This design was run with a modified .lib file in place of the original IHP SG13G2 PDK's. Gate delays, capacitances and power were changed (see the excerpt below), so these are not the results of the original IHP SG13G2. The PDK's .lef, .gds and wire RC files are unchanged.

==> src/rtl/cmd_icd_pkg.sv <==
// Command ICD shared between the task parser and the bank command sink:
// bank command word layout, opcode and pack/unpack helpers.
package cmd_icd_pkg;

    localparam logic [7:0] BANK_CMD_ID = 8'hB5;

    localparam int unsigned BANK_CMD_OP_MSB   = 31;
    localparam int unsigned BANK_CMD_OP_LSB   = 24;
    localparam int unsigned BANK_CMD_RSVD_MSB = 23;
    localparam int unsigned BANK_CMD_RSVD_LSB = 12;
    localparam int unsigned BANK_CMD_MASK_MSB = 11;
    localparam int unsigned BANK_CMD_MASK_LSB = 8;
    localparam int unsigned BANK_CMD_VAL_MSB  = 7;
    localparam int unsigned BANK_CMD_VAL_LSB  = 0;

    localparam int unsigned BANK_NUM = 4;

    typedef struct packed {
        logic [7:0]  op;
        logic [11:0] rsvd;
        logic [3:0]  mask;
        logic [7:0]  val;
    } bank_cmd_t;

    function automatic logic [31:0] task2bank_cmd(input logic [3:0] mask, input logic [7:0] val);
        logic [31:0] word;
        word = '0;
        word[BANK_CMD_OP_MSB:BANK_CMD_OP_LSB]     = BANK_CMD_ID;
        word[BANK_CMD_MASK_MSB:BANK_CMD_MASK_LSB] = mask;
        word[BANK_CMD_VAL_MSB:BANK_CMD_VAL_LSB]   = val;
        return word;
    endfunction

    function automatic bank_cmd_t bank_cmd2fields(input logic [31:0] word);
        bank_cmd_t cmd;
        cmd.op   = word[BANK_CMD_OP_MSB:BANK_CMD_OP_LSB];
        cmd.rsvd = word[BANK_CMD_RSVD_MSB:BANK_CMD_RSVD_LSB];
        cmd.mask = word[BANK_CMD_MASK_MSB:BANK_CMD_MASK_LSB];
        cmd.val  = word[BANK_CMD_VAL_MSB:BANK_CMD_VAL_LSB];
        return cmd;
    endfunction

endpackage

==> src/rtl/bank_cmd_sink_if.sv <==
// Avalon-ST bank command stream: parser side drives master, sink side uses slave.
interface bank_cmd_sink_if;

    logic        asi_cmd_valid;
    logic [31:0] asi_cmd_data;
    logic        asi_cmd_ready;

    modport master (
        output asi_cmd_valid,
        output asi_cmd_data,
        input  asi_cmd_ready
    );

    modport slave (
        input  asi_cmd_valid,
        input  asi_cmd_data,
        output asi_cmd_ready
    );

endinterface

==> src/rtl/bank_cmd_sink.sv <==
// Bank command sink: accepts a command word, validates it, writes the value to each
// enabled bank one per cycle, then waits a settle interval before accepting again.
module bank_cmd_sink
    import cmd_icd_pkg::*;
#(
    parameter int unsigned SETTLE_CYCLES = 4,
    parameter int unsigned ERR_CNT_W     = 16
) (
    input  logic                 clk,
    input  logic                 rst_n,
    bank_cmd_sink_if.slave       cmd,
    output logic [7:0]           bank_val0,
    output logic [7:0]           bank_val1,
    output logic [7:0]           bank_val2,
    output logic [7:0]           bank_val3,
    output logic [3:0]           bank_wr_strb,
    output logic                 cmd_done,
    output logic                 cmd_err,
    output logic [ERR_CNT_W-1:0] err_cnt
);

    typedef enum logic [1:0] {IDLE, DECODE, APPLY, SETTLE} state_t;

    localparam logic [7:0] SettleLast = (SETTLE_CYCLES == 0) ? 8'd0 : 8'(SETTLE_CYCLES - 1);

    state_t               state_q, state_d;
    bank_cmd_t            cmd_q, cmd_d;
    logic [1:0]           idx_q, idx_d;
    logic [7:0]           cnt_q, cnt_d;
    logic                 ready_q, ready_d;
    logic [7:0]           bank_q [BANK_NUM];
    logic [7:0]           bank_d [BANK_NUM];
    logic [3:0]           strb_q, strb_d;
    logic                 done_q, done_d;
    logic                 err_q, err_d;
    logic [ERR_CNT_W-1:0] err_cnt_q, err_cnt_d;

    always_comb begin
        state_d   = state_q;
        cmd_d     = cmd_q;
        idx_d     = idx_q;
        cnt_d     = cnt_q;
        ready_d   = ready_q;
        bank_d    = bank_q;
        strb_d    = '0;
        done_d    = 1'b0;
        err_d     = 1'b0;
        err_cnt_d = err_cnt_q;

        unique case (state_q)
            IDLE: begin
                // Ready comes up one edge after reset release, then stays up while idle.
                if (ready_q && cmd.asi_cmd_valid) begin
                    cmd_d   = bank_cmd2fields(cmd.asi_cmd_data);
                    ready_d = 1'b0;
                    state_d = DECODE;
                end else begin
                    ready_d = 1'b1;
                end
            end
            DECODE: begin
                if (cmd_q.op != BANK_CMD_ID || cmd_q.rsvd != '0 || cmd_q.mask == '0) begin
                    err_d   = 1'b1;
                    ready_d = 1'b1;
                    state_d = IDLE;
                    if (err_cnt_q != '1) begin
                        err_cnt_d = err_cnt_q + 1'b1;
                    end
                end else begin
                    idx_d   = 2'd0;
                    state_d = APPLY;
                end
            end
            APPLY: begin
                if (cmd_q.mask[idx_q]) begin
                    bank_d[idx_q] = cmd_q.val;
                    strb_d[idx_q] = 1'b1;
                end
                idx_d = idx_q + 2'd1;
                if (idx_q == 2'd3) begin
                    if (SETTLE_CYCLES == 0) begin
                        done_d  = 1'b1;
                        ready_d = 1'b1;
                        state_d = IDLE;
                    end else begin
                        cnt_d   = 8'd0;
                        state_d = SETTLE;
                    end
                end
            end
            SETTLE: begin
                cnt_d = cnt_q + 8'd1;
                if (cnt_q == SettleLast) begin
                    cnt_d   = 8'd0;
                    done_d  = 1'b1;
                    ready_d = 1'b1;
                    state_d = IDLE;
                end
            end
            default: state_d = IDLE;
        endcase
    end

    always_ff @(posedge clk or negedge rst_n) begin
        if (!rst_n) begin
            state_q   <= IDLE;
            cmd_q     <= '0;
            idx_q     <= '0;
            cnt_q     <= '0;
            ready_q   <= 1'b0;
            bank_q    <= '{default: '0};
            strb_q    <= '0;
            done_q    <= 1'b0;
            err_q     <= 1'b0;
            err_cnt_q <= '0;
        end else begin
            state_q   <= state_d;
            cmd_q     <= cmd_d;
            idx_q     <= idx_d;
            cnt_q     <= cnt_d;
            ready_q   <= ready_d;
            bank_q    <= bank_d;
            strb_q    <= strb_d;
            done_q    <= done_d;
            err_q     <= err_d;
            err_cnt_q <= err_cnt_d;
        end
    end

    assign cmd.asi_cmd_ready = ready_q;
    assign bank_val0         = bank_q[0];
    assign bank_val1         = bank_q[1];
    assign bank_val2         = bank_q[2];
    assign bank_val3         = bank_q[3];
    assign bank_wr_strb      = strb_q;
    assign cmd_done          = done_q;
    assign cmd_err           = err_q;
    assign err_cnt           = err_cnt_q;

endmodule
==> src/flat_wrapper.sv <==
// flat-port wrapper written by rule: the top's interface ports become plain ports
module bank_cmd_sink_flat import cmd_icd_pkg::*;
#(
    parameter int unsigned SETTLE_CYCLES = 4,
    parameter int unsigned ERR_CNT_W     = 16
)
  (clk, rst_n, bank_val0, bank_val1, bank_val2, bank_val3, bank_wr_strb, cmd_done, cmd_err, err_cnt, cmd_asi_cmd_valid, cmd_asi_cmd_data, cmd_asi_cmd_ready);
  bank_cmd_sink_if cmd_i ();
  input  logic clk;
  input  logic rst_n;
  output logic [7:0] bank_val0;
  output logic [7:0] bank_val1;
  output logic [7:0] bank_val2;
  output logic [7:0] bank_val3;
  output logic [3:0] bank_wr_strb;
  output logic cmd_done;
  output logic cmd_err;
  output logic [ERR_CNT_W-1:0] err_cnt;
  input wire logic [$bits(cmd_i.asi_cmd_valid)-1:0] cmd_asi_cmd_valid;
  input wire logic [$bits(cmd_i.asi_cmd_data)-1:0] cmd_asi_cmd_data;
  output wire logic [$bits(cmd_i.asi_cmd_ready)-1:0] cmd_asi_cmd_ready;
  assign cmd_i.asi_cmd_valid = cmd_asi_cmd_valid;
  assign cmd_i.asi_cmd_data = cmd_asi_cmd_data;
  assign cmd_asi_cmd_ready = cmd_i.asi_cmd_ready;
  bank_cmd_sink #(.SETTLE_CYCLES(SETTLE_CYCLES), .ERR_CNT_W(ERR_CNT_W)) u_core (.clk(clk), .rst_n(rst_n), .cmd(cmd_i), .bank_val0(bank_val0), .bank_val1(bank_val1), .bank_val2(bank_val2), .bank_val3(bank_val3), .bank_wr_strb(bank_wr_strb), .cmd_done(cmd_done), .cmd_err(cmd_err), .err_cnt(err_cnt));
endmodule
==> config.mk <==
export PLATFORM = ihp-sg13g2
export DESIGN_NAME = bank_cmd_sink_flat
export DESIGN_NICKNAME = d
export VERILOG_FILES = /design/src/rtl/cmd_icd_pkg.sv /design/src/rtl/bank_cmd_sink_if.sv /design/src/rtl/bank_cmd_sink.sv /design/src/flat_wrapper.sv
export SDC_FILE = /design/constraint.sdc
export NUM_CORES = 1
export LEC_CHECK = 0
export ABC_AREA = 1
export ABC_CLOCK_PERIOD_IN_PS = 2700
export BUFFER_PORTS_ARGS = -buffer_cell sg13g2_buf_4
export CELL_PAD_IN_SITES_DETAIL_PLACEMENT = 0
export CELL_PAD_IN_SITES_GLOBAL_PLACEMENT = 2
export CORE_MARGIN = 24
export CORE_UTILIZATION = 39
export CTS_CLUSTER_DIAMETER = 80
export DETAILED_ROUTE_END_ITERATION = 6
export LIB_FILES = /design/modified/sg13g2_stdcell_typ_1p20V_25C.lib
export PLACE_DENSITY_LB_ADDON = 0.25
export SLEW_MARGIN = 30
export SYNTH_ARGS = -nofsm -noshare
export SYNTH_HDL_FRONTEND = slang
export SYNTH_SLANG_ARGS = --single-unit
export TNS_END_PERCENT = 20
==> constraint.sdc <==
create_clock -name clk -period 2.7 [get_ports clk]
set_input_delay 0.135 -clock clk [delete_from_list [all_inputs] [get_ports clk]]
set_output_delay 0.135 -clock clk [all_outputs]
set_load 0.005 [all_outputs]
==> ihp-sg13g2_excerpts/config.mk <==
# Some lines of ihp-sg13g2/config.mk
# The design's config.mk overrides what is set with ?=.
export DONT_USE_CELLS += \
sg13g2_lgcp_1 \
sg13g2_sighold \
sg13g2_slgcp_1 \
sg13g2_dfrbp_2
export CORE_MARGIN ?= 17.5
export PLACE_DENSITY ?= 0.65
export MIN_ROUTING_LAYER    ?= Metal2
export MAX_ROUTING_LAYER    ?= Metal5
==> ihp-sg13g2_excerpts/tech.lef <==
# Some lines of ihp-sg13g2/lef/sg13g2_tech.lef
LAYER Metal1
  TYPE ROUTING ;
  DIRECTION HORIZONTAL ;
  PITCH 0.42 ;
  WIDTH 0.16 ;
END Metal1
LAYER Metal2
  TYPE ROUTING ;
  DIRECTION VERTICAL ;
  PITCH 0.48 ;
  WIDTH 0.20 ;
END Metal2
LAYER Metal3
  TYPE ROUTING ;
  DIRECTION HORIZONTAL ;
  PITCH 0.42 ;
  WIDTH 0.20 ;
END Metal3
LAYER Metal4
  TYPE ROUTING ;
  DIRECTION VERTICAL ;
  PITCH 0.48 ;
  WIDTH 0.20 ;
END Metal4
LAYER Metal5
  TYPE ROUTING ;
  DIRECTION HORIZONTAL ;
  PITCH 0.42 ;
  WIDTH 0.20 ;
END Metal5
# Some lines of ihp-sg13g2/lef/sg13g2_stdcell.lef
SITE CoreSite
  CLASS CORE ;
  SIZE 0.48 BY 3.78 ;
END CoreSite
==> ihp-sg13g2_excerpts/setRC.tcl <==
# Some lines of ihp-sg13g2/setRC.tcl
# kohm/um and pF/um, for estimates until the routed wires are extracted.
set_layer_rc -layer Metal2 -resistance 2.53519E-03 -capacitance 1.69121E-04
set_layer_rc -layer Metal3 -resistance 1.54329E-03 -capacitance 1.82832E-04
set_layer_rc -layer Metal4 -resistance 6.31424E-04 -capacitance 1.66454E-04
set_layer_rc -layer Metal5 -resistance 6.84051E-04 -capacitance 8.57431E-05
set_wire_rc -signal -resistance 2.07259E-03 -capacitance 1.73072E-04
set_wire_rc -clock -resistance 2.48603E-03 -capacitance 1.44812E-04
==> ihp-sg13g2_excerpts/modified/cells.lib <==
/* modified .lib: these are not the original PDK's values */
/* An excerpt, not the whole library; the values are the modified ones that the flow read. Cells:
   for some kinds of gate, the type with the most total area after synthesis of run 1. It also
   covers part of the worst setup path after layout of run 1. Delay tables are given for some arcs
   of that path, cut to the rows and columns near its slews and loads. Further tables are examples,
   with their first few index points only. Everything else is left out. */
/* /design/modified/sg13g2_stdcell_typ_1p20V_25C.lib (modified) */
library (sg13g2_stdcell_typ_1p20V_25C) {
  delay_model : table_lookup;
  capacitive_load_unit (1,pf);
  leakage_power_unit : "1pW";
  time_unit : "1ns";
  voltage_unit : "1V";
  input_threshold_pct_fall : 50;
  input_threshold_pct_rise : 50;
  nom_voltage : 1.2;
  output_threshold_pct_fall : 50;
  output_threshold_pct_rise : 50;
  slew_lower_threshold_pct_fall : 20;
  slew_lower_threshold_pct_rise : 20;
  slew_upper_threshold_pct_fall : 80;
  slew_upper_threshold_pct_rise : 80;
  power_lut_template (POWER_7x7ds1) {
    variable_1 : input_transition_time;
    variable_2 : total_output_net_capacitance;
  }
  lu_table_template (TIMING_DELAY_7x7ds1) {
    variable_1 : input_net_transition;
    variable_2 : total_output_net_capacitance;
  }
  power_lut_template (passive_POWER_7x1ds1) {
    variable_1 : input_transition_time;
  }
  cell (sg13g2_a21oi_1) {
    area : 9.072;
    cell_leakage_power : 51.5147;
    pin (Y) {
      direction : "output";
      function : "!((A1*A2)+B1)";
      timing () {
        related_pin : "A1";
        timing_sense : negative_unate;
        timing_type : combinational;
        cell_rise (TIMING_DELAY_7x7ds1) {
          index_1 ("0.0186, 0.0966");
          index_2 ("0.001, 0.0234");
          values ( \
            "0.0431574, 0.164407", \
            "0.066836, 0.194269" \
          );
        }
      }
    }
    pin (A1) {
      direction : "input";
      capacitance : 0.00256183;
    }
    pin (A2) {
      direction : "input";
      capacitance : 0.00259207;
    }
    pin (B1) {
      direction : "input";
      capacitance : 0.00244655;
    }
  }
  cell (sg13g2_and2_1) {
    area : 9.072;
    cell_leakage_power : 67.4289;
    pin (X) {
      direction : "output";
      function : "(A*B)";
      timing () {
        related_pin : "A";
        timing_sense : positive_unate;
        timing_type : combinational;
        cell_rise (TIMING_DELAY_7x7ds1) {
          index_1 ("0.0186, 0.0966");
          index_2 ("0.001, 0.0234");
          values ( \
            "0.0629826, 0.128328", \
            "0.0935628, 0.159833" \
          );
        }
      }
    }
    pin (A) {
      direction : "input";
      capacitance : 0.00261884;
    }
    pin (B) {
      direction : "input";
      capacitance : 0.0026122;
    }
  }
  cell (sg13g2_buf_1) {
    area : 7.2576;
    cell_leakage_power : 55.1585;
    pin (X) {
      direction : "output";
      function : "A";
      timing () {
        related_pin : "A";
        timing_sense : positive_unate;
        timing_type : combinational;
        cell_rise (TIMING_DELAY_7x7ds1) {
          index_1 ("0.0186, 0.0966, 0.174, 0.3294");
          index_2 ("0.001, 0.0234, 0.039");
          values ( \
            "0.0581501, 0.134919, 0.185902", \
            "0.0970799, 0.174597, 0.225664", \
            "0.121432, 0.199811, 0.250781", \
            "0.155502, 0.237164, 0.288038" \
          );
        }
      }
    }
    pin (A) {
      direction : "input";
      capacitance : 0.00174281;
    }
  }
  cell (sg13g2_dfrbpq_1) {
    area : 48.9888;
    cell_leakage_power : 214.417;
    pin (Q) {
      direction : "output";
      function : "IQ";
      timing () {
        related_pin : "CLK";
        timing_sense : non_unate;
        timing_type : rising_edge;
        cell_rise (TIMING_DELAY_7x7ds1) {
          index_1 ("0.0186, 0.0966");
          index_2 ("0.001, 0.0234");
          values ( \
            "0.175069, 0.248143", \
            "0.217149, 0.290866" \
          );
        }
      }
    }
    pin (CLK) {
      direction : "input";
      capacitance : 0.00216035;
      internal_power () {
        rise_power (passive_POWER_7x1ds1) {
          index_1 ("0.0186, 0.0966, 0.174");
          values ( \
            "0.00695948, 0.00671611, 0.00673275" \
          );
        }
      }
    }
    pin (D) {
      direction : "input";
      capacitance : 0.0011073;
    }
    pin (RESET_B) {
      direction : "input";
      capacitance : 0.00396759;
    }
    ff (IQ,IQN) {
      clear : "RESET_B'";
      clocked_on : "CLK";
      next_state : "D";
    }
  }
  cell (sg13g2_inv_1) {
    area : 5.4432;
    cell_leakage_power : 27.0914;
    pin (Y) {
      direction : "output";
      function : "!(A)";
      timing () {
        related_pin : "A";
        timing_sense : negative_unate;
        timing_type : combinational;
        cell_rise (TIMING_DELAY_7x7ds1) {
          index_1 ("0.0186, 0.0966, 0.174");
          index_2 ("0.001, 0.0234");
          values ( \
            "0.0250889, 0.103574", \
            "0.0485967, 0.155402", \
            "0.0603403, 0.196457" \
          );
        }
      }
    }
    pin (A) {
      direction : "input";
      capacitance : 0.00240866;
    }
  }
  cell (sg13g2_mux2_1) {
    area : 18.144;
    cell_leakage_power : 133.023;
    pin (X) {
      direction : "output";
      function : "(!S*A0)+(S*A1)";
      timing () {
        related_pin : "A0";
        timing_sense : positive_unate;
        timing_type : combinational;
        cell_rise (TIMING_DELAY_7x7ds1) {
          index_1 ("0.0186, 0.0966");
          index_2 ("0.001, 0.0234, 0.039");
          values ( \
            "0.0800954, 0.151691, 0.196694", \
            "0.1161, 0.188033, 0.233133" \
          );
        }
      }
      internal_power () {
        related_pin : "S";
        rise_power (POWER_7x7ds1) {
          index_1 ("0.0186, 0.0966");
          index_2 ("0.001, 0.0234");
          values ( \
            "0.00635374, 0.00662016", \
            "0.0062898, 0.00654271" \
          );
        }
      }
    }
    pin (A0) {
      direction : "input";
      capacitance : 0.00247469;
    }
    pin (A1) {
      direction : "input";
      capacitance : 0.0025673;
    }
    pin (S) {
      direction : "input";
      capacitance : 0.00449478;
    }
  }
  cell (sg13g2_nand2_1) {
    area : 7.2576;
    cell_leakage_power : 51.1847;
    pin (Y) {
      direction : "output";
      function : "!(A*B)";
    }
    pin (A) {
      direction : "input";
      capacitance : 0.00207787;
    }
    pin (B) {
      direction : "input";
      capacitance : 0.00214425;
    }
  }
  cell (sg13g2_nand2_2) {
    area : 10.8864;
    pin (Y) {
      direction : "output";
      function : "!(A*B)";
      timing () {
        related_pin : "A";
        timing_sense : negative_unate;
        timing_type : combinational;
        cell_fall (TIMING_DELAY_7x7ds1) {
          index_1 ("0.0186, 0.0966, 0.174");
          index_2 ("0.001, 0.0468");
          values ( \
            "0.0360867, 0.167033", \
            "0.0632635, 0.220851", \
            "0.0785972, 0.267596" \
          );
        }
      }
    }
    pin (A) {
      direction : "input";
      capacitance : 0.00402597;
    }
    pin (B) {
      direction : "input";
      capacitance : 0.00411345;
    }
  }
  cell (sg13g2_nor2_1) {
    area : 7.2576;
    cell_leakage_power : 39.8033;
    pin (Y) {
      direction : "output";
      function : "!(A+B)";
      internal_power () {
        related_pin : "B";
        rise_power (POWER_7x7ds1) {
          index_1 ("0.0186, 0.0966");
          index_2 ("0.001, 0.0234, 0.039");
          values ( \
            "0.00167468, 0.00198792, 0.0019898", \
            "0.00161214, 0.00179802, 0.00182465" \
          );
        }
      }
    }
    pin (A) {
      direction : "input";
      capacitance : 0.00264539;
    }
    pin (B) {
      direction : "input";
      capacitance : 0.00253958;
    }
  }
  cell (sg13g2_nor3_1) {
    area : 9.072;
    pin (Y) {
      direction : "output";
      function : "!(A+B+C)";
      timing () {
        related_pin : "C";
        timing_sense : negative_unate;
        timing_type : combinational;
        cell_fall (TIMING_DELAY_7x7ds1) {
          index_1 ("0.0186, 0.0966, 0.174");
          index_2 ("0.001, 0.0234, 0.039");
          values ( \
            "0.0174208, 0.0535141, 0.0777538", \
            "0.0346191, 0.0871934, 0.113644", \
            "0.0436615, 0.112265, 0.14333" \
          );
        }
      }
    }
    pin (A) {
      direction : "input";
      capacitance : 0.00261955;
    }
    pin (B) {
      direction : "input";
      capacitance : 0.00262937;
    }
    pin (C) {
      direction : "input";
      capacitance : 0.00252192;
    }
  }
  cell (sg13g2_o21ai_1) {
    area : 9.072;
    cell_leakage_power : 107.644;
    pin (Y) {
      direction : "output";
      function : "!((A1+A2)*B1)";
      timing () {
        related_pin : "A1";
        timing_sense : negative_unate;
        timing_type : combinational;
        cell_rise (TIMING_DELAY_7x7ds1) {
          index_1 ("0.0186, 0.0966");
          index_2 ("0.001, 0.0234");
          values ( \
            "0.070852, 0.237045", \
            "0.101069, 0.271394" \
          );
        }
      }
    }
    pin (A1) {
      direction : "input";
      capacitance : 0.00293325;
    }
    pin (A2) {
      direction : "input";
      capacitance : 0.00290632;
    }
    pin (B1) {
      direction : "input";
      capacitance : 0.00279238;
    }
  }
  cell (sg13g2_xnor2_1) {
    area : 14.5152;
    cell_leakage_power : 151.918;
    pin (Y) {
      direction : "output";
      function : "!(A^B)";
      timing () {
        related_pin : "A";
        timing_sense : non_unate;
        timing_type : combinational;
        cell_rise (TIMING_DELAY_7x7ds1) {
          index_1 ("0.0186, 0.0966, 0.174");
          index_2 ("0.001, 0.0234");
          values ( \
            "0.0473246, 0.162181", \
            "0.0712859, 0.190167", \
            "0.0861711, 0.214339" \
          );
        }
      }
    }
    pin (A) {
      direction : "input";
      capacitance : 0.00562179;
    }
    pin (B) {
      direction : "input";
      capacitance : 0.00508831;
    }
  }
}
(results with the modified .lib)
---- Word-level counts from Yosys, hierarchy flattened ----
Index checks and enable logic that the tools add are counted.
W data, S select, Z words.
storage, ports and cells
  flip-flop bits (word level) ............. 99
  word-level logic and storage cells ...... 81
  ROM bits ................................ 0
  latch bits .............................. 0
  RAM bits ................................ 0
  output and inout port bits .............. 55
  input bits .............................. 35
  memories kept ........................... 0
cells by class
  add/sub/neg operators ................... 3
  bitwise logic cells ..................... 1
  divide/modulo/power cells ............... 0
  eq/ne operators ......................... 12
  multiplexer cells ....................... 27
  shift operators ......................... 0
  reductions and logical operators ........ 18
  multiply operators ...................... 0
  $lt $le $gt $ge ......................... 4
operators by type and width
  operator                 count
  $bwmux W32               1
  $mux W8                  3
  $add A16 B1 Y16 const B  1
  $demux W8 S2             1
  $ne A16 B16 Y1 const B   1
  $pmux W8 S2              1
  $reduce_bool A12 Y1      1
  $mux W2                  5
  $mux W1                  9
  $reduce_and A3 Y1        3
  $add A8 B1 Y8 const B    1
  $eq A8 B2 Y1 const B     1
  $mux W4                  2
  $ne A2 B1 Y1 const B     4
  $ne A8 B8 Y1 const B     1
  $pmux W2 S4              1
  $reduce_and A2 Y1        4
  $eq A2 B2 Y1 const B     3
  $logic_not A4 Y1         1
  $pmux W2 S2              1
  $reduce_bool A2 Y1       2
  $ge A3 B3 Y1 const B     1
  $logic_and A1 B1 Y1      3
  $lt A2 B3 Y1 const B     1
  other kinds (12)         13

---- Longest topological paths before layout ----
Gate-level depths: netlist of run 1.
  depth in word-level cells ............... 6
  mapped depth ............................ 14

---- Least setup slack after synthesis of run 1 ----
Ideal clock, no wire load.
  kind .................................... reg2reg
  start point ............................. register u_core.err_cnt_q[0] (netlist: u_core.err_cnt[0])
  end point ............................... register u_core.err_cnt_q[0] (netlist: u_core.err_cnt[0])
  setup slack ............................. 1341 ps
  library setup time ...................... 131 ps
  period minus slack after synthesis ...... 1359 ps
  required time ........................... 2569 ps
  cell stages (with the launch flop) ...... 13
  arrival time ............................ 1228 ps
  cell sequence ........................... dfrbpq_1 > nand2_2 > nor4_2 > nand2_2 > nor4_2 > nand2_2 > nor3_2 > nand2_2 > nor3_2 > nor2b_2 > buf_8 > nor2b_2 > nor2_2
on the way
  cells in the longest elaborated chain, start to end .. 2
  elaborated cells between the ends (all ways) .. 3
  those cells by class .................... 1 x add/sub; 1 x eq/ne; 1 x reduce/logical
ends and longest elaborated chain
  item                                                                     line                  text
  from (decl)                                                              bank_cmd_sink.sv:36   logic [ERR_CNT_W-1:0] err_cnt_q, err_cnt_d;
  from (signal assigned)                                                   bank_cmd_sink.sv:126  err_cnt_q <= err_cnt_d;
  parallel branches: the longest is 2 deep, another holds $add A16 B1 Y16  -
Several ways; the timed one is not identified.
A chain may end at the register's enable or synchronous reset.

---- Final worst setup path of run 1 ----
  start point ............................. register u_core.err_cnt_q[0] (netlist: u_core.err_cnt[0])
  end point ............................... register u_core.err_cnt_q[2] (netlist: u_core.err_cnt[2])
Same word-level chain as after synthesis.

---- Cells and area after synthesis of run 1, for the excerpt's cell types ----
cells by type
  cell type         count  total area (um^2)
  dfrbpq_1          99     4849.9
  nor2_1            72     522.5
  mux2_1            23     417.3
  a21oi_1           45     408.2
  inv_1             56     304.8
  nor3_1            21     190.5
  nand2_1           16     116.1
  xnor2_1           7      101.6
  o21ai_1           11     99.8
  buf_1             10     72.6
  nand2_2           4      43.5
  and2_1            2      18.1
  other types (15)  59     718.4
  total             425    7863.5

---- Worst setup path after layout of run 1, arc by arc ----
With extracted wires. A load is pins plus wire; the timer also models wire resistance, so a delay can differ from the table's value at that load.
start of the path
  kind .................................... reg2reg
  clock arrival at the launching flip-flop .. 0.3138 ns
arc by arc
  cell type  timing arc  edge in and out  input wire delay (ns)  input transition (ns)  load (pF)  cell delay (ns)  output arrival (ns)
  dfrbpq_1   CLK to Q    rise to rise     0.0000                 0.0314                 0.0198     0.2431           0.5569
  nand2_2    B to Y      rise to fall     0.0002                 0.0981                 0.0196     0.1346           0.6917
  nor4_2     D to Y      fall to rise     0.0003                 0.1014                 0.0211     0.1532           0.8453
  nand2_2    A to Y      rise to fall     0.0004                 0.1688                 0.0108     0.1176           0.9633
  nor4_2     D to Y      fall to rise     0.0001                 0.0860                 0.0181     0.1365           1.1000
  nand2_2    A to Y      rise to fall     0.0002                 0.1509                 0.0149     0.1284           1.2286
  nor3_2     C to Y      fall to rise     0.0002                 0.0970                 0.0094     0.0795           1.3082
  nand2_2    A to Y      rise to fall     0.0001                 0.0748                 0.0053     0.0698           1.3781
  nor3_2     C to Y      fall to rise     0.0000                 0.0494                 0.0081     0.0643           1.4424
  buf_1      A to X      rise to rise     0.0000                 0.0656                 0.0310     0.1834           1.6259
  buf_1      A to X      rise to rise     0.0004                 0.1546                 0.0278     0.2074           1.8337
  nor3_1     C to Y      rise to fall     0.0005                 0.1399                 0.0057     0.0527           1.8869
  nor2_2     A to Y      fall to rise     0.0000                 0.0427                 0.0036     0.0398           1.9267
end of the path
  arrival time ............................ 1.9268 ns
  required time ........................... 2.8874 ns
  setup slack ............................. 0.9606 ns

(results with the modified .lib)
==> reports/results.md, run 1 <==
| Parameter | Reported |
|---|---|
| Outcome | complete, but fails checks |
| Violations in the final reports | fanout limit |
| Count of buffer and inverter cells on the critical path | 2 |
| Crit path launch type | register |
| Total Metal3 wirelength after detailed routing | 7019 um |
| Routed via count | 3114 |
| Max stage delay on crit path | 240 ps |
| Number of nets in the finished design | 601 |
| Placed insts | 539 |
| Most numerous cell on the critical path | nand2_2 |
| IO Count | 90 |
| Inserted Clock Buffers | 17 |
| Synth Warn # | 1 |
| Hold WS | 21.05 ps |
| Slew at the pin closest to its max-slew limit | 227.3 ps |
| Number of diodes | 0 |
| Core box area | 19270 sq um |
| Count of distinct cell types in the synthesized netlist | 27 |
| Synthesized instance count | 425 |
| Initial DRC Count | 109 |
| Count of TritonRoute iterations in the first routing pass | 4 |
| Setup CP Type | register to register |
| Number of setup buffers added after CTS | 0 |
| Family with the most delay on the worst path | simple AND/OR/NAND/NOR gates |
| Sequential area share after synthesis | 61.68% |
| Setup repair after global routing missed its margin | no |
| Internal Dissipation | 2506 uW |
| Area growth from synthesis to layout | 30.41% |
| Synth Cell Area | 7864 sq um |
| Count of maximum capacitance violations | 0 |
| Highest routing layer actually used | Metal4 |
| Port Buffers | 89 |
| Final setup fails | 0 |
| Leak Pwr | 0.2664 uW |
| Final Hold Vio Count | 0 |
| Relative slew margins | 90.94% |
| CP max FO | 8 |
| Cell Pwr Density | 324.9 nW/um^2 |
| Final routed wirelength across all metal layers | 14330 um |
| Row count | 36 |
| Library cell with the largest summed area after synthesis | dfrbpq_1 |
| Width of the chip | 190.0 um |
| Portion of synthesized cell area occupied by the leading cell type | 61.68% |
| Critical path data required time | 2890 ps |
| Smallest setup slack after layout | 960.6 ps |
| Via count of the first global-routing pass | 3416 |
| First-pass GRT wire length | 22260 um |
| Global routing usage summed across all routing layers | 5.541% |
| Category of the worst setup path capture point | register |
| Resized cells post-CTS | 0 |
| Final Skew | 8.181 ps |
| Maximum buffer depth of the clock tree | 2 |
| Max-fanout violation count | 1 |
| Total net switching power | 826.5 uW |
| Wire length per cell after detailed routing | 24.83 um |
| Synthesized area per cell | 18.50 sq um |
| TNS Setup | 0 ps |
| TritonCTS clock tree | built |
| CTS clk-pin slew, worst paths | 30 ps |
| Number of max-slew violations in the final report | 0 |
| Critical path data arrival time | 1930 ps |
| Slowest cell on the critical path | dfrbpq_1 |
| Final period utilization | 64.42% |
| Htree depth | 4 |
| Pin count of the biggest net entering global routing | 17 |
| Number of well taps | 0 |
| Proportion of total power due to net switching | 24.80% |
| Proportion of power drawn by the clock network | 29.6% |
| Power share of the sequential group | 50.0% |
| Critical-path cell list | nand2_2 > nor4_2 > nand2_2 > nor4_2 > nand2_2 > nor3_2 > nand2_2 > nor3_2 > buf_1 > buf_1 > nor3_1 > nor2_2 |
| Final instance count without filler cells | 577 |
| Maximum clock frequency | 574.9 MHz |
| Number of nets in the synthesized netlist | 460 |
| Metal4 Routed Length | 43 um |
| Flops & latches, synth | 99 |
| Worst IR Drop VDD | 2.656 mV |
| Total gr overflow | 0 |
| Path class of the lowest-slack min-delay path | primary input to register |
| Hold_buf cts | 8 |
| Root Driver | buf_8 |
| Total half-perimeter wirelength after legalization and detailed placement | 11540 um |
| Area enclosed by the die boundary | 36100 sq um |
| Routability Congestion | 0.5249 |
| Sinks on Clock Net | 99 |
| Initial antenna violation count | 0 |
| Post-layout minimum cycle time | 1739 ps |
| Insertion delay to the later sink of the worst-skew pair | 320 ps |
| Die Height | 190.0 um |
| Instance area at placement | 9304 sq um |
| Gate power share | 20.3% |
| Synth top area cells | dfrbpq_1 (62%), nor2_1 (6.6%), mux2_1 (5.3%) |
| Starting density of the core | 40.81% |
| Count of nets left with antenna violations after detail routing | 0 |
| Share of final-layout standard cells stronger than drive strength 1 | 23.40% |
| DRC violations left | 0 |
| DRT Metal2 WL | 7265 um |
| Final non-filler cell area | 10260 sq um |
| Dpl ws | 961.7 ps |
| Via density per instance | 5.397 |
| Number of inserted filler cells in the final layout | 1079 |
per-layer routing:
layer,global-route usage (%),vias to the layer above
Metal2,12.64,1352
Metal5,0,-
Metal3,9.797,8
Metal4,0,0
Metal1,-,1754
power by group through the flow:
stage | Sequential [uW] | Combinational [uW] | Clock [uW]
final | 1670 | 678 | 987
after global routing | 1700 | 774 | 1070
after CTS | 1670 | 698 | 1020
after detailed placement | 1680 | 688 | 0
after global placement | 1680 | 691 | 0
after floorplan | 1650 | 454 | 0
cell type report:
cell class,instances,area [sq um],share of cell area (%)
clock inverters,13,70.76,0.6900
multi-input cells,258,2589,25.25
clock buffers,17,749.3,7.307
flip-flops and latches,99,4850,47.29
inverters,56,304.8,2.972
repair buffers,134,1691,16.49
stage by stage:
stage	utilization [%]	total power, uW
after floorplan	-	2101
after global placement	48.29	2368
after detailed placement	48.29	2373
after CTS	53.22	3389
after global routing	53.22	3548
final	53.22	3332
state kept, by name, indices dropped and copies added (netlist names):
register	cells
u_core.bank_val1	8
u_core.idx_q	2
u_core.cnt_q	8
u_core.cmd_err	1
u_core.bank_wr_strb	4
u_core.bank_val3	8
u_core.err_cnt	16
u_core.cmd_q	32
u_core.bank_val0	8
u_core.cmd_done	1
u_core.state_q	2
u_core.cmd.asi_cmd_ready	1
u_core.bank_val2	8
tightest hold or removal path, cell delays in order:
cell     delay, ps
buf_4           70
nand2_1         50
o21ai_1         50
cells in the mapped netlist, drive strengths merged:
cell,instances
o21ai,11
nand4,1
nor2,81
nor4,9
a221oi,1
a22oi,2
and4,1
nand3b,2
nor2b,22
a21o,2
a21oi,45
nor3,23
dfrbpq,99
buf,12
and2,2
inv,56
xnor2,7
nand3,4
xor2,2
nand2,20
mux2,23
kinds of logic (layout without fill, tap and decap cells):
kind of cell / Yosys count / in the layout / synth area share, %
buffers and inverters: 68 / 220 / 5.399
muxes: 23 / 23 / 5.307
xor gates and xnor gates: 9 / 9 / 1.661
AOI/OAI and AO/OA: 61 / 61 / 7.244
and+or+nand+nor: 165 / 165 / 18.71
DFF: 99 / 99 / 61.68
final timing paths:
check | depth (start not counted) | start | to | slack (ps)
setup / recovery | 12 | u_core.err_cnt[0] | u_core.err_cnt[2] | 960
hold / removal | 3 | cmd_asi_cmd_data[22] | u_core.cmd_q[22] | 20
setup reg to reg | 12 | u_core.err_cnt[0] | u_core.err_cnt[2] | 960
hold reg to reg | 2 | u_core.bank_val0[0] | u_core.bank_val0[0] | 300
max in group asynchronous | 4 | rst_n | u_core.cnt_q[1] | 1870
min in group asynchronous | 1 | rst_n | u_core.bank_val3[6] | 50
cells in the final DEF (no fill, tap or decap), drive strengths merged, types with 4 or more instances in the layout:
cell type / n
nand2: 20
dfrbpq: 99
nor2: 81
nor3: 23
a21oi: 45
o21ai: 11
mux2: 23
nor2b: 22
nor4: 9
inv: 69
nand3: 4
buf: 143
xnor2: 7
dlygate4sd3: 8
Note: power is estimated with default switching activity, not from simulation.
==> inputs of run 2 (changes only) <==
--- a/config.mk
+++ b/config.mk
@@ -5,8 +5,8 @@
 export SDC_FILE = /design/constraint.sdc
 export NUM_CORES = 1
 export LEC_CHECK = 0
-export ABC_AREA = 1
-export ABC_CLOCK_PERIOD_IN_PS = 2700
+export ABC_AREA = 0
+export ABC_CLOCK_PERIOD_IN_PS = 1740
 export BUFFER_PORTS_ARGS = -buffer_cell sg13g2_buf_4
 export CELL_PAD_IN_SITES_DETAIL_PLACEMENT = 0
 export CELL_PAD_IN_SITES_GLOBAL_PLACEMENT = 2
==> constraint.sdc (replaced) <==
create_clock -name clk -period 1.74 [get_ports clk]
set_input_delay 0.087 -clock clk [delete_from_list [all_inputs] [get_ports clk]]
set_output_delay 0.087 -clock clk [all_outputs]
set_load 0.005 [all_outputs]
(results with the modified .lib)
==> run 2 against run 1 <==
- the run still ends with fanout limit unresolved
- cell area shrank 4.5%
- highest routed layer unchanged
- synthesized cell count is 29% lower
- die area fell by 4.5%
- total power is 7.0% higher
- first-iteration DRC count up 25%
- combinational power decreased by 51%
- clock-buffer cell count unchanged
- sequential power up 35%
- global-route usage grew 0.13 points
- cell count is 18% lower
- largest cell class unchanged
- sequential share of layout area grew 2.2 points
==> reports/results.md, run 2 <==
| Parameter | Reported |
|---|---|
| Register-to-register path setup slack | 220 ps |
| Number of diodes | 0 |
| Hold WS | 77.10 ps |
| Leak Pwr | 0.2525 uW |
| Number of inserted filler cells in the final layout | 953 |
| Cell Pwr Density | 364.0 nW/um^2 |
| Initial antenna violation count | 0 |
| Number of nets in the synthesized netlist | 338 |
| Insertion delay to the later sink of the worst-skew pair | 360 ps |
| Library cell with the largest summed area after synthesis | dfrbpq_1 |
| Sequential area share after synthesis | 65.60% |
| DRC violations left | 0 |
| Dpl ws | 216.9 ps |
| Synth Warn # | 1 |
| Maximum buffer depth of the clock tree | 2 |
| Maximum clock frequency | 659.6 MHz |
| Synthesized instance count | 303 |
| Smallest setup slack after layout | 223.9 ps |
| Share of final-layout standard cells stronger than drive strength 1 | 23.21% |
| Post-route core utilization | 53.94% |
| Row count | 35 |
| Synthesized area per cell | 24.40 sq um |
| Relative slew margins | 89.53% |
| Flops & latches, synth | 99 |
| Most frequent cell after synthesis | dfrbpq_1 |
| Routability Congestion | 0.5111 |
| Hold path start | cmd_asi_cmd_valid |
| Area growth from synthesis to layout | 32.49% |
| Most used flip-flop cell after synthesis | dfrbpq_1 |
| R2R depth | 7 |
| Via count of the first global-routing pass | 3097 |
| CTS clk-pin slew, worst paths | 40 ps |
| Port Buffers | 89 |
| Largest register by flop count | u_core.cmd_q |
| Final routed wirelength across all metal layers | 14030 um |
| Startpoint of the worst-slack reg-to-reg timing path | u_core.cmd_q[8] |
| Total net switching power | 739.2 uW |
| Endpoint, Worst Hold | u_core.state_q[0] |
| Critical path data required time | 1980 ps |
| Number of well taps | 0 |
| Synth top area cells | dfrbpq_1 (66%), mux2_1 (16%), xnor2_1 (2.9%) |
| First-pass GRT wire length | 21580 um |
| Leading cell types by count after synthesis | dfrbpq_1 (99), mux2_1 (66), nand2_1 (16) |
| Synthesized-area fraction occupied by ao, oa, aoi and oai cells | 2.134% |
| Count of TritonRoute iterations in the first routing pass | 4 |
| Starting density of the core | 40.71% |
| Path class of the lowest-slack min-delay path | primary input to register |
| Category of the worst setup path capture point | register |
| Width of the chip | 185.7 um |
| Mux contribution to synthesized area | 16.20% |
| Count of maximum capacitance violations | 0 |
| Synth Cell Area | 7394 sq um |
| Routed via count | 2724 |
| Worst IR Drop VDD | 4.434 mV |
| Number of nets in the finished design | 498 |
| TritonCTS clock tree | built |
| Via density per instance | 5.747 |
| Total half-perimeter wirelength after legalization and detailed placement | 10660 um |
| Htree depth | 4 |
| Gate power share | 9.3% |
| Outcome | complete, but fails checks |
| Portion of synthesized cell area occupied by the leading cell type | 65.60% |
| Post-layout minimum cycle time | 1516 ps |
| Pin count of the biggest net entering global routing | 17 |
| CP max FO | 8 |
| Proportion of power drawn by the clock network | 27.6% |
| Die Height | 185.7 um |
| IO Count | 90 |
| Internal Dissipation | 2826 uW |
| Simple-gate portion of the synthesized area | 10.06% |
| Violations in the final reports | fanout limit |
| Count of nets left with antenna violations after detail routing | 0 |
| Post-synthesis xor/xnor area fraction | 3.534% |
| Number of max-slew violations in the final report | 0 |
| Crit path launch type | register |
| Main combinational cell family by area after synthesis | multiplexers |
| Core box area | 18160 sq um |
| Max-fanout violation count | 1 |
| Sinks on Clock Net | 99 |
| Wire length per cell after detailed routing | 29.59 um |
| Inserted Clock Buffers | 17 |
| Number of setup buffers added after CTS | 0 |
| Cells on Worst Hold Path | 4 |
| Power share of the sequential group | 63.0% |
| Global routing usage summed across all routing layers | 5.673% |
| Setup CP Type | register to register |
| Most frequent standard cell in the layout excluding fill and tap cells | dfrbpq_1 |
| Commonest cells after routing, fill and taps aside | dfrbpq_1 (99), buf_4 (90), mux2_1 (66) |
| Root Driver | buf_4 |
| Flip-flop count of the largest register after layout | 32 |
| Total gr overflow | 0 |
| Setup repair after global routing missed its margin | no |
| Proportion of total power due to net switching | 20.73% |
| Final Skew | 6.706 ps |
| Worst R2R End | u_core.err_cnt[1] |
| Slew at the pin closest to its max-slew limit | 262.6 ps |
| Final setup fails | 0 |
| Initial DRC Count | 136 |
| Final period utilization | 87.13% |
| Area enclosed by the die boundary | 34480 sq um |
| TNS Setup | 0 ps |
| Final Hold Vio Count | 0 |
| Critical path data arrival time | 1750 ps |
| Count of distinct cell types in the synthesized netlist | 26 |
-- run 2: power groups by stage --
stage	clock network (uW)	logic [uW]	registers, uW
floorplan	0	147	2230
global placement	0	302	2270
detailed placement	0	308	2270
CTS	1020	343	2250
global route	1110	379	2270
finish	985	333	2250
-- run 2: how the worst max path moves through the flow --
stage	depth (start not counted)	from	slack [ps]	end
finish	7	u_core.cmd_q[8]	220	u_core.err_cnt[1]
detailed placement	6	u_core.cmd_q[8]	220	u_core.err_cnt[8]
global route	6	u_core.cmd_q[8]	80	u_core.err_cnt[3]
global placement	7	u_core.cmd_q[9]	280	u_core.err_cnt[1]
floorplan	6	u_core.cmd_q[9]	460	u_core.err_cnt[3]
CTS	7	u_core.cmd_q[8]	200	u_core.err_cnt[1]
-- run 2: critical path, stage by stage (launching register included) --
cell and delay [ps]:
dfrbpq_1 210, or4_1 280, and4_2 130, a221oi_1 230
buf_1 230, buf_1 140, nand2_1 90, xnor2_1 90
-- run 2: metal layers --
| layer | global-route usage, % | wire (um) | up-vias |
|---|---|---|---|
| Metal5 | 0 | 0 | - |
| Metal4 | 0 | 93 | 0 |
| Metal3 | 9.602 | 6596 | 20 |
| Metal2 | 13.50 | 7338 | 1233 |
| Metal1 | - | - | 1471 |
-- run 2: per-stage QoR --
stage | cell area (sq um) | power [uW] | instances
6_report | 9796 | 3566 | 474
5_1_grt | 9796 | 3759 | 474
4_1_cts | 9796 | 3613 | 474
3_5_place_dp | 8811 | 2583 | 412
3_3_place_gp | 8811 | 2570 | 412
2_1_floorplan | 7394 | 2380 | 303
-- run 2: final cells by class --
| type | count | area (sq um) | share of cell area, % |
|---|---|---|---|
| Clock buffer | 17 | 391.9 | 4.001 |
| Clock inverter | 13 | 70.76 | 0.7224 |
| Inverter | 11 | 59.88 | 0.6112 |
| Multi-Input combinational cell | 179 | 2361 | 24.10 |
| Sequential cell | 99 | 4850 | 49.51 |
| Timing Repair Buffer | 155 | 2063 | 21.06 |
-- run 2: cell families (layout without fill, tap and decap cells) --
logic type | after synthesis | in the layout
xor+xnor | 18 | 18
simple gates | 79 | 79
mux | 66 | 66
buf+inv | 25 | 196
flops | 99 | 99
compound gates | 16 | 16
-- run 2: timing repair --
action | CTS | global route
resized for setup | 0 | 0
endpoints found under the hold margin | 32 | 0
hold buffers | 32 | 0
==> inputs of run 3 (changes only) <==
--- a/config.mk
+++ b/config.mk
@@ -10,7 +10,7 @@
 export BUFFER_PORTS_ARGS = -buffer_cell sg13g2_buf_4
 export CELL_PAD_IN_SITES_DETAIL_PLACEMENT = 0
 export CELL_PAD_IN_SITES_GLOBAL_PLACEMENT = 2
-export CORE_MARGIN = 24
+export CORE_MARGIN = 25
 export CORE_UTILIZATION = 39
 export CTS_CLUSTER_DIAMETER = 80
 export DETAILED_ROUTE_END_ITERATION = 6
(results with the modified .lib)
==> run 3 against run 2 <==
- the flow still finishes with violations (fanout limit)
- core utilization down 1.2 points
- via count up 0.66%
- cell area up 0.22%
- critical path type unchanged
- critical endpoint is now u_core.err_cnt[10]
- largest power group unchanged
==> reports/results.md, run 3 (same netlist as run 2, synthesis figures left out) <==
| Parameter | Reported |
|---|---|
| Outcome | complete, but fails checks |
| Violations in the final reports | fanout limit |
| Count of nets left with antenna violations after detail routing | 0 |
| Leak Pwr | 0.2655 uW |
| Power share of the sequential group | 63.2% |
| Smallest setup slack after layout | 257.4 ps |
| Final period utilization | 85.20% |
| Register-to-register path setup slack | 260 ps |
| CP max FO | 7 |
| DRC violations left | 0 |
| Via count of the first global-routing pass | 3017 |
| TritonCTS clock tree | built |
| TNS Setup | 0 ps |
| Final non-filler cell area | 9818 sq um |
| Final instance count without filler cells | 476 |
| Worst R2R End | u_core.err_cnt[10] |
| Critical-path cell list | or4_1 > and4_2 > a221oi_1 > buf_1 > nand4_1 > xnor2_1 |
| Final Skew | 3.711 ps |
| Number of diodes | 0 |
| Maximum buffer depth of the clock tree | 2 |
| Insertion delay to the later sink of the worst-skew pair | 360 ps |
| Hold path start | cmd_asi_cmd_valid |
| Startpoint of the worst-slack reg-to-reg timing path | u_core.cmd_q[9] |
| First-pass GRT wire length | 21270 um |
| Slew at the pin closest to its max-slew limit | 280.7 ps |
| Path class of the lowest-slack min-delay path | primary input to register |
| CTS clk-pin slew, worst paths | 40 ps |
| IO Count | 90 |
| Global routing usage summed across all routing layers | 5.380% |
| Internal Dissipation | 2827 uW |
| Total gr overflow | 0 |
| Final setup fails | 0 |
| Resized cells post-CTS | 0 |
| Dpl ws | 261.9 ps |
| Number of max-slew violations in the final report | 0 |
| Maximum clock frequency | 674.5 MHz |
| Slowest cell on the critical path | or4_1 |
| Setup CP Type | register to register |
| R2R depth | 6 |
| Most frequent standard cell in the layout excluding fill and tap cells | dfrbpq_1 |
| Inserted Clock Buffers | 17 |
| Flip-flop count of the largest register after layout | 32 |
| Critical path data required time | 1970 ps |
| Sinks on Clock Net | 99 |
| Cells on Worst Hold Path | 4 |
| Post-layout minimum cycle time | 1483 ps |
| Row count | 36 |
| Count of TritonRoute iterations in the first routing pass | 4 |
| Hold_buf cts | 33 |
| Core box area | 18620 sq um |
| Post-route core utilization | 52.74% |
| Number of nets in the finished design | 500 |
| Starting density of the core | 39.72% |
| Crit path launch type | register |
| Wire length per cell after detailed routing | 29.15 um |
| Port Buffers | 89 |
| Pin count of the biggest net entering global routing | 17 |
| Instance area at placement | 8816 sq um |
| Max-fanout violation count | 1 |
| Relative slew margins | 88.81% |
| Total net switching power | 724.6 uW |
| Number of well taps | 0 |
| Routed via count | 2742 |
| Proportion of total power due to net switching | 20.40% |
| Gate power share | 9.2% |
| Htree depth | 4 |
| Setup repair after global routing missed its margin | no |
| Routability Congestion | 0.5273 |
| Width of the chip | 187.7 um |
| Proportion of power drawn by the clock network | 27.5% |
| Endpoint, Worst Hold | u_core.state_q[0] |
| Die Height | 187.7 um |
| Via density per instance | 5.761 |
| Number of setup buffers added after CTS | 0 |
| Cell Pwr Density | 361.8 nW/um^2 |
| Worst IR Drop VDD | 3.764 mV |
| Placed insts | 413 |
| Initial DRC Count | 92 |
| Critical path data arrival time | 1720 ps |
| Root Driver | buf_4 |
| Largest register by flop count | u_core.cmd_q |
| Share of final-layout standard cells stronger than drive strength 1 | 22.90% |
| Max stage delay on crit path | 280 ps |
| Category of the worst setup path capture point | register |
| Area growth from synthesis to layout | 32.79% |
| Final Hold Vio Count | 0 |
| Commonest cells after routing, fill and taps aside | dfrbpq_1 (99), buf_4 (90), mux2_1 (66) |
| Total half-perimeter wirelength after legalization and detailed placement | 10670 um |
| Count of maximum capacitance violations | 0 |
| Final routed wirelength across all metal layers | 13880 um |
| Initial antenna violation count | 0 |
| Area enclosed by the die boundary | 35230 sq um |
run 3: cell count changes in the layout (fill, tap and decap cells not counted), sizes merged:
cell,previous run,this run
buf,140,141
dlygate4sd3,32,33
run 3: cell type report:
cell class	instances	area (sq um)
clock buffer	17	391.9
clock inverter	13	70.76
fill	961	8798
inverter	11	59.88
multi-input combinational	179	2361
sequential	99	4850
timing repair buffer	157	2085
run 3: power groups by stage:
stage	Clock, uW	Sequential (uW)	Combinational (uW)
2_1_floorplan	0	2230	147
3_3_place_gp	0	2270	302
3_5_place_dp	0	2270	306
4_1_cts	1020	2250	340
5_1_grt	1100	2270	370
6_report	979	2250	328
run 3: worst max path at each step:
stage	to	from	slack [ps]
2_1_floorplan	u_core.err_cnt[3]	u_core.cmd_q[9]	460
6_report	u_core.err_cnt[10]	u_core.cmd_q[9]	260
3_3_place_gp	u_core.err_cnt[8]	u_core.cmd_q[9]	320
3_5_place_dp	u_core.err_cnt[8]	u_core.cmd_q[9]	260
4_1_cts	u_core.err_cnt[8]	u_core.cmd_q[9]	240
5_1_grt	u_core.err_cnt[10]	u_core.cmd_q[9]	150
run 3: stage by stage:
| step | hold WS [ps] | total power (uW) |
|---|---|---|
| floorplan | 194.6 | 2380 |
| global placement | 285.8 | 2570 |
| detailed placement | 290.6 | 2578 |
| CTS | 55.89 | 3610 |
| global route | 68.27 | 3740 |
| finish | 78.01 | 3552 |
run 3: critical path: cells and delay by family, from the launching register on:
kind                   cells  cell delay [ps]
XOR/XNOR                   1              110
AO/OA/AOI/OAI              1              190
AND/OR/NAND/NOR            3              620
flip-flops                 1              220
buffers and inverters      1              220
run 3: metal layers:
layer | up-vias | global-route usage (%) | routed length [um]
Metal4 | 0 | 0 | 22
Metal3 | 12 | 8.929 | 6519
Metal2 | 1249 | 13.01 | 7333
Metal5 | - | 0 | 0
Metal1 | 1481 | - | -
